===== config.mk =====
export PLATFORM = asap7
export DESIGN_NAME = spike_rate_decoder
export DESIGN_NICKNAME = d
export VERILOG_FILES = /design/src/rtl/spike_rate_decoder.sv
export SDC_FILE = /design/constraint.sdc
export NUM_CORES = 1
export LEC_CHECK = 0
export BUFFER_PORTS_ARGS = -buffer_cell BUFx2_ASAP7_75t_R
export CAP_MARGIN = 20
export CORE_MARGIN = 1.2
export CORE_UTILIZATION = 59
export CORNER = BC
export DETAILED_ROUTE_END_ITERATION = 8
export PLACE_DENSITY = 0.84
export SYNTH_ARGS = -nofsm -noshare
export SYNTH_HDL_FRONTEND = slang
export SYNTH_SLANG_ARGS = --single-unit

===== constraint.sdc =====
# times in ps, capacitances in fF
create_clock -name clk -period 1060 [get_ports clk]
set_input_delay 212 -clock clk [delete_from_list [all_inputs] [get_ports clk]]
set_output_delay 212 -clock clk [all_outputs]
set_load 3 [all_outputs]

===== src/rtl/spike_rate_decoder.sv =====
// Spike-rate readout: counts spikes per neuron over a window, then forms
// a saturated, weighted Q6.10 average delivered over valid/ready.
module spike_rate_decoder #(
  parameter int N_NEURONS = 10,
  parameter int WINDOW    = 32,
  parameter int W_WIDTH   = 16,
  parameter int OUT_WIDTH = 16
) (
  input  logic                        clk,
  input  logic                        rst,
  input  logic                        enable,
  input  logic [N_NEURONS-1:0]        spikes_in,
  input  logic                        weight_we,
  input  logic [3:0]                  weight_addr,
  input  logic signed [W_WIDTH-1:0]   weight_data,
  output logic signed [OUT_WIDTH-1:0] y_out,
  output logic                        y_valid,
  input  logic                        y_ready,
  output logic                        overflow,
  output logic                        busy
);

  localparam int CW = $clog2(WINDOW + 1);
  localparam int SH = $clog2(WINDOW);
  localparam int AW = 32;
  localparam logic signed [AW-1:0] OMAX =
    (2 ** (OUT_WIDTH - 1)) - 1;
  localparam logic signed [AW-1:0] OMIN =
    -(2 ** (OUT_WIDTH - 1));

  typedef enum logic [1:0] {
    S_IDLE,
    S_COUNT,
    S_SUM,
    S_HOLD
  } state_t;

  state_t state, state_nx;

  logic [CW-1:0]              wcnt;
  logic [CW-1:0]              cnt    [N_NEURONS];
  logic signed [W_WIDTH-1:0]  weight [N_NEURONS];
  logic [3:0]                 idx;
  logic signed [AW-1:0]       acc;

  logic clr_cnt;
  logic do_count;
  logic do_acc;
  logic do_done;
  logic hold_exit;
  logic last_samp;
  logic last_idx;

  assign last_samp = (wcnt == CW'(WINDOW - 1));
  assign last_idx  = (idx == 4'(N_NEURONS - 1));
  assign busy = (state == S_COUNT) || (state == S_SUM);

  always_ff @(posedge clk) begin
    if (rst) begin
      state <= S_IDLE;
    end else begin
      state <= state_nx;
    end
  end

  always_comb begin
    state_nx  = state;
    clr_cnt   = 1'b0;
    do_count  = 1'b0;
    do_acc    = 1'b0;
    do_done   = 1'b0;
    hold_exit = 1'b0;
    unique case (state)
      S_IDLE: begin
        if (enable) begin
          state_nx = S_COUNT;
          clr_cnt  = 1'b1;
        end
      end
      S_COUNT: begin
        if (enable) begin
          do_count = 1'b1;
          if (last_samp) state_nx = S_SUM;
        end
      end
      S_SUM: begin
        do_acc = 1'b1;
        if (last_idx) begin
          do_done  = 1'b1;
          state_nx = S_HOLD;
        end
      end
      S_HOLD: begin
        if (y_ready) begin
          hold_exit = 1'b1;
          clr_cnt   = 1'b1;
          state_nx  = enable ? S_COUNT : S_IDLE;
        end
      end
      default: state_nx = S_IDLE;
    endcase
  end

  logic [CW-1:0]                cnt_sel;
  logic signed [W_WIDTH-1:0]    w_sel;
  logic signed [AW-1:0]         prod;
  logic signed [AW-1:0]         acc_nx;
  logic signed [AW-1:0]         shifted;
  logic                         sat_hi;
  logic                         sat_lo;
  logic signed [OUT_WIDTH-1:0]  y_res;

  // The final product is folded in combinationally so the result
  // registers on the same edge as the last neuron is consumed.
  always_comb begin
    cnt_sel = cnt[idx];
    w_sel   = weight[idx];
    prod    = $signed({{(AW-CW){1'b0}}, cnt_sel}) *
              $signed({{(AW-W_WIDTH){w_sel[W_WIDTH-1]}}, w_sel});
    acc_nx  = acc + prod;
    shifted = acc_nx >>> SH;
    sat_hi  = (shifted > OMAX);
    sat_lo  = (shifted < OMIN);
    y_res   = shifted[OUT_WIDTH-1:0];
    unique case (1'b1)
      sat_hi:  y_res = OMAX[OUT_WIDTH-1:0];
      sat_lo:  y_res = OMIN[OUT_WIDTH-1:0];
      default: y_res = shifted[OUT_WIDTH-1:0];
    endcase
  end

  always_ff @(posedge clk) begin
    if (rst) begin
      wcnt     <= '0;
      idx      <= '0;
      acc      <= '0;
      y_out    <= '0;
      y_valid  <= 1'b0;
      overflow <= 1'b0;
      for (int i = 0; i < N_NEURONS; i++) begin
        cnt[i]    <= '0;
        weight[i] <= '0;
      end
    end else begin
      if (weight_we &&
          ({1'b0, weight_addr} < 5'(N_NEURONS))) begin
        weight[weight_addr] <= weight_data;
      end
      if (clr_cnt) begin
        wcnt <= '0;
        idx  <= '0;
        acc  <= '0;
        for (int i = 0; i < N_NEURONS; i++) begin
          cnt[i] <= '0;
        end
      end else if (do_count) begin
        wcnt <= wcnt + CW'(1);
        for (int i = 0; i < N_NEURONS; i++) begin
          cnt[i] <= cnt[i] + CW'(spikes_in[i]);
        end
      end
      if (do_acc) begin
        acc <= acc_nx;
        if (!last_idx) idx <= idx + 4'd1;
      end
      if (do_done) begin
        y_out    <= y_res;
        y_valid  <= 1'b1;
        overflow <= overflow | sat_hi | sat_lo;
      end
      if (hold_exit) begin
        y_valid <= 1'b0;
      end
    end
  end

endmodule


# Word level (Yosys, flattened, before mapping)
# Memory sizes are Yosys's and may differ from the RTL's. A register that Yosys moved wholly into a read port is not among the register bits.
# Cells that the tools add are included.
# word_totals
ff_bits	62
ram_bits	220
output_inout_bits	19
wordCells	124
n_memories	2
# classes
n_addsub	13
mul	1
order_cmp	3
n_eq_ne	10
mux	58
bitwise_logic	22
reduce_logical	8
# memory_table
name	words	word_bits	read_ports	rd_clocked_by_memory_dff	wr	line	text
weight	10	16	1	1	10	42	logic signed [W_WIDTH-1:0] weight [N_NEURONS];
cnt	10	6	11	1	10	41	logic [CW-1:0] cnt [N_NEURONS];
# ops
op	count
$mux W6	20
$mux W32	2
$add A6 B1 Y6	10
$add A32 B23 Y32	1
$pmux W16 S2	1
$gt A27 B16 Y1 const B	1
$lt A27 B16 Y1 const B	1
$mux W4	6
$mul A7 B16 Y23	1
$or A1 B1 Y1	22
$mux W1	21
$mux W16	1
$reduce_or A16 Y1	1
$mux W2	5
$ne A2 B2 Y1 const B	5
$pmux W2 S4	1
$add A6 B1 Y6 const B	1
$eq A6 B5 Y1 const B	1
$reduce_and A5 Y1	1
$add A4 B1 Y4 const B	1
$eq A2 B2 Y1 const B	2
$eq A4 B4 Y1 const B	1
$lt A4 B4 Y1 const B	1
$reduce_or A2 Y1	2
6 further kinds	6

# Logic depth before layout (Yosys ltp)
# logic_depth
ltp_word	7
mapped_depth	35

# Least setup slack after synthesis
# No wires, ideal clock.
# synth_path
kind	register -> register
startpoint	register idx[0]
endpoint	register y_out[0]
arrival_ps	936.1
required_time_ps	1044.6
path_slack_ps	108.5
path_stages_with_launch	36
path_buffers	10
period_less_slack_ps	951.5
path_cell_list	DFFHQNx1 > BUFx6f > BUFx6f > BUFx2 > BUFx2 > BUFx2 > BUFx2 > BUFx2 > BUFx2 > OA211x2 > OR3x1 > AO33x2 > BUFx2 > AND2x2 > FAx1 > INVx1 > FAx1 > FAx1 > FAx1 > AND2x2 > OA21x2 > AOI221x1 > NAND3x1 > AO22x1 > OA21x2 > OR5x1 > AO32x1 > MAJx2 > AOI21x1 > XNOR2x2 > OR4x1 > OR5x1 > OR4x1 > AOI21x1 > BUFx3 > AO221x1
# synth_lines
item	line	text
from (decl)	43	logic [3:0] idx;
from (signal assigned)	164	if (!last_idx) idx <= idx + 4'd1;
to (signal assigned)	167	y_out <= y_res;
to (decl)	16	output logic signed [OUT_WIDTH-1:0] y_out,

==> summary.txt <==
Finish
  – Register area: 82.3 µm²
  – Area growth syn-to-layout: 0.890%
  – Antenna diodes: 0
  – Area of the multi-input gates: 185 µm²
  – Fill count: 2327
  – Fraction of layout cells with a size suffix above 1: 0.265
  – Most frequent cells in the layout: DFFHQNx1 (281), OR3x1 (268), INVx1 (220)
  – Layout Nets: 2390
  – Leading cell type in the layout, fill and taps excluded: DFFHQNx1
  – Util after Layout: 0.606

Status
  – Failing checks: max-slew violations
  – Status: finished with violations

STA
  – Tmin final: 1058 ps
  – Max Freq: 945 MHz
  – Setup TNS: 0 ps
  – # setup viols final: 0
  – Final period utilization: 0.998
  – Slew HR: -0.537
  – RSZ-0062 raised after global routing: no
  – Slew Limit Fails: 82
  – Skew final: 9.18 ps
  – Setup slack after layout: 1.63 ps
  – Worst Tran Pin Value: 492 ps
  – Final Hold Vio Count: 0

GRT
  – Vias in the first global route: 18600
  – Total gr overflow: 0
  – GR Util All Layers: 0.115
  – Largest net degree at the start of global routing: 133
  – First-pass GRT wire length: 9410 µm

CTS
  – Clock Latency Late Sink: 71 ps
  – Clock sinks: 282
  – Clock tree buffer depth: 3
  – Post-CTS setup buffer count: 0
  – Post-CTS Resized: 0
  – CTS tree: done
  – Clk pin slew, worst setup/hold paths: 15 ps
  – CTS Hold Bufs: 0
  – Root Buffer: BUFx8
  – CTS buffer count: 17
  – H-tree Lvls: 1

Synth
  – Flops & latches, synth: 282
  – Synth Net Count: 2481
  – Synth Flop Type: DFFHQNx1
  – FFs w/ async S/R, synth: 0
  – Mapped Cells: 2355
  – Synth warn: 9
  – Synth cell types: 50
  – Mapped cell area: 290 µm²
  – Syn_area_per_cell: 0.123 µm²
  – Sequential cell area fraction in the yosys report: 0.283

Floorplanning
  – IO Pins: 54
  – Die ar.: 604 µm²
  – Core region area: 483 µm²
  – Core Rows: 81
  – Initial core utilization: 0.601
  – Die span in y: 24.6 µm
  – Die X: 24.6 µm

Worst hold path
  – Hold path endpoint: cnt[8][5]
  – Class of the worst hold path: flop to flop
  – Hold depth: 1
  – Min-delay src: cnt[8][5]

Detailed routing
  – DRT M2 WL: 2070 µm
  – Antenna-violating nets left: 0
  – Routed WL: 6000 µm
  – First-pass iteration count of the detailed router: 4
  – DR WL M4: 747 µm
  – Wire per inst: 2.46 µm
  – M3 WL post-DR: 3070 µm
  – Via count: 20600
  – Via density: 8.48
  – Drt drc: 0
  – Initial drt markers: 734

Worst setup path
  – Crit path capture type: flop
  – Worst setup SP type: flop
  – Worst EP required: 1118 ps
  – Worst reg2reg setup slack: 2 ps
  – Crit path kind: flop to flop
  – Critical path arrival: 1117 ps
  – Worst R2R Path Depth: 24
  – Reg-to-Reg Start: idx[0]
  – Worst Path Max Fanout: 132
  – RR Endpoint: y_out[3]

Power and ir drop
  – Leak: 203 nW
  – Power, Total: 0.831 mW
  – Peak supply drop: 2.83 mV
  – Pwr/cell area: 2840 nW/µm²

Placed design
  – Final HPWL DP: 4220 µm
  – PortBufs: 53
  – Dpl ws: 106 ps
  – GPL Wtd Cong: 0.585

Run
  – Maxcap violations: 0
==> synthesized netlist by cell type, types with 8 or more instances <==
cell | instances | share of area
NAND2x1 | 212 | 0.064
MAJx2 | 23 | 0.010
OA211x2 | 85 | 0.034
DFFHQNx1 | 282 | 0.28
XOR2x2 | 39 | 0.022
AND3x1 | 51 | 0.015
AND2x2 | 119 | 0.036
INVx1 | 220 | 0.033
AND4x1 | 16 | 0.0056
BUFx2 | 160 | 0.040
AO221x1 | 19 | 0.0095
OAI21x1 | 188 | 0.076
OR2x2 | 32 | 0.0096
NOR2x1 | 66 | 0.020
AO32x1 | 10 | 0.0040
BUFx3 | 10 | 0.0030
AOI21x1 | 42 | 0.017
OR4x1 | 21 | 0.0074
AOI221x1 | 8 | 0.0056
AO21x1 | 129 | 0.039
AO22x1 | 9 | 0.0041
OR3x1 | 268 | 0.081
XNOR2x2 | 66 | 0.036
FAx1 | 91 | 0.064
AOI22x1 | 14 | 0.0070
OA21x2 | 110 | 0.039
OR5x1 | 10 | 0.0040
AO33x2 | 14 | 0.0070
==> registers in the layout, summed over array words and instances (netlist names) <==
register,flops
state,2
weight,160
acc,32
y_out,16
cnt,60
overflow,1
idx,4
y_valid,1
wcnt,6
==> power by group <==
group / total, mW / internal (mW) / switching (mW)
logic: 0.0956 / 0.0382 / 0.0572
registers: 0.436 / 0.420 / 0.0157
clock network: 0.299 / 0.153 / 0.147
total: 0.831 / 0.611 / 0.220
==> final cells by class <==
class,count,area share
clock inverters,3,0.00110
multi-input cells,1676,0.631
flip-flops and latches,282,0.281
well taps,162,0.0161
repair buffers,66,0.0175
inverters,221,0.0331
clock buffers,24,0.0199
==> cell families after synthesis <==
| logic type | count (synthesis) | share of synthesized area |
|---|---|---|
| xor gates and xnor gates | 107 | 0.0593 |
| adders and majority gates | 114 | 0.0744 |
| and+or+nand+nor | 808 | 0.249 |
| DFF | 282 | 0.283 |
| AOI/OAI and AO/OA | 647 | 0.254 |
| buffers and inverters | 397 | 0.0799 |
==> worst max-delay path by stage <==
| stage | start | endpoint | slack [ps] | cells past startpoint |
|---|---|---|---|---|
| 6_report | idx[0] | y_out[3] | 2 | 24 |
| 5_1_grt | idx[1] | y_out[3] | 66 | 21 |
| 4_1_cts | idx[1] | y_out[3] | 107 | 21 |
| 3_5_place_dp | idx[1] | y_out[3] | 106 | 21 |
| 3_3_place_gp | idx[1] | y_out[3] | 124 | 21 |
| 2_1_floorplan | idx[0] | y_out[0] | 109 | 35 |
==> metrics by stage <==
step,instances,area (µm²),hold slack (ps)
finish,2434,293,35.2
global route,2434,293,35.6
CTS,2434,293,35.2
detailed placement,2407,287,35.0
global placement,2407,287,34.6
floorplan,2355,290,34.0
==> worst max-delay path, stage by stage, from the launching register on <==
cell      delay [ps]
DFFHQNx3          60
BUFx6f            30
OA211x2           73
OR3x1             23
AO33x2            40
AND2x2            24
FAx1              43
INVx1             14
FAx1              50
FAx1              60
FAx1             102
OA22x2            36
OA222x2           21
AO22x1            25
OA21x2            22
OR5x1             27
AO32x1            25
MAJx2             23
AOI21x1           14
XNOR2x2           30
OR4x1             25
OR5x1             32
OR4x1             31
AOI21x1           33
AO221x1           29
==> per-layer routing <==
layer / vias to the layer above / GRT usage / share of wire
M5: 4 / 0.0153 / 0.018
M7: - / 0 / 0
M3: 1436 / 0.244 / 0.51
M1: 7669 / - / -
M4: 97 / 0.0245 / 0.12
M2: 11400 / 0.273 / 0.34
M6: 0 / 0 / 0.00033
Power figures use the tool's default switching activity.
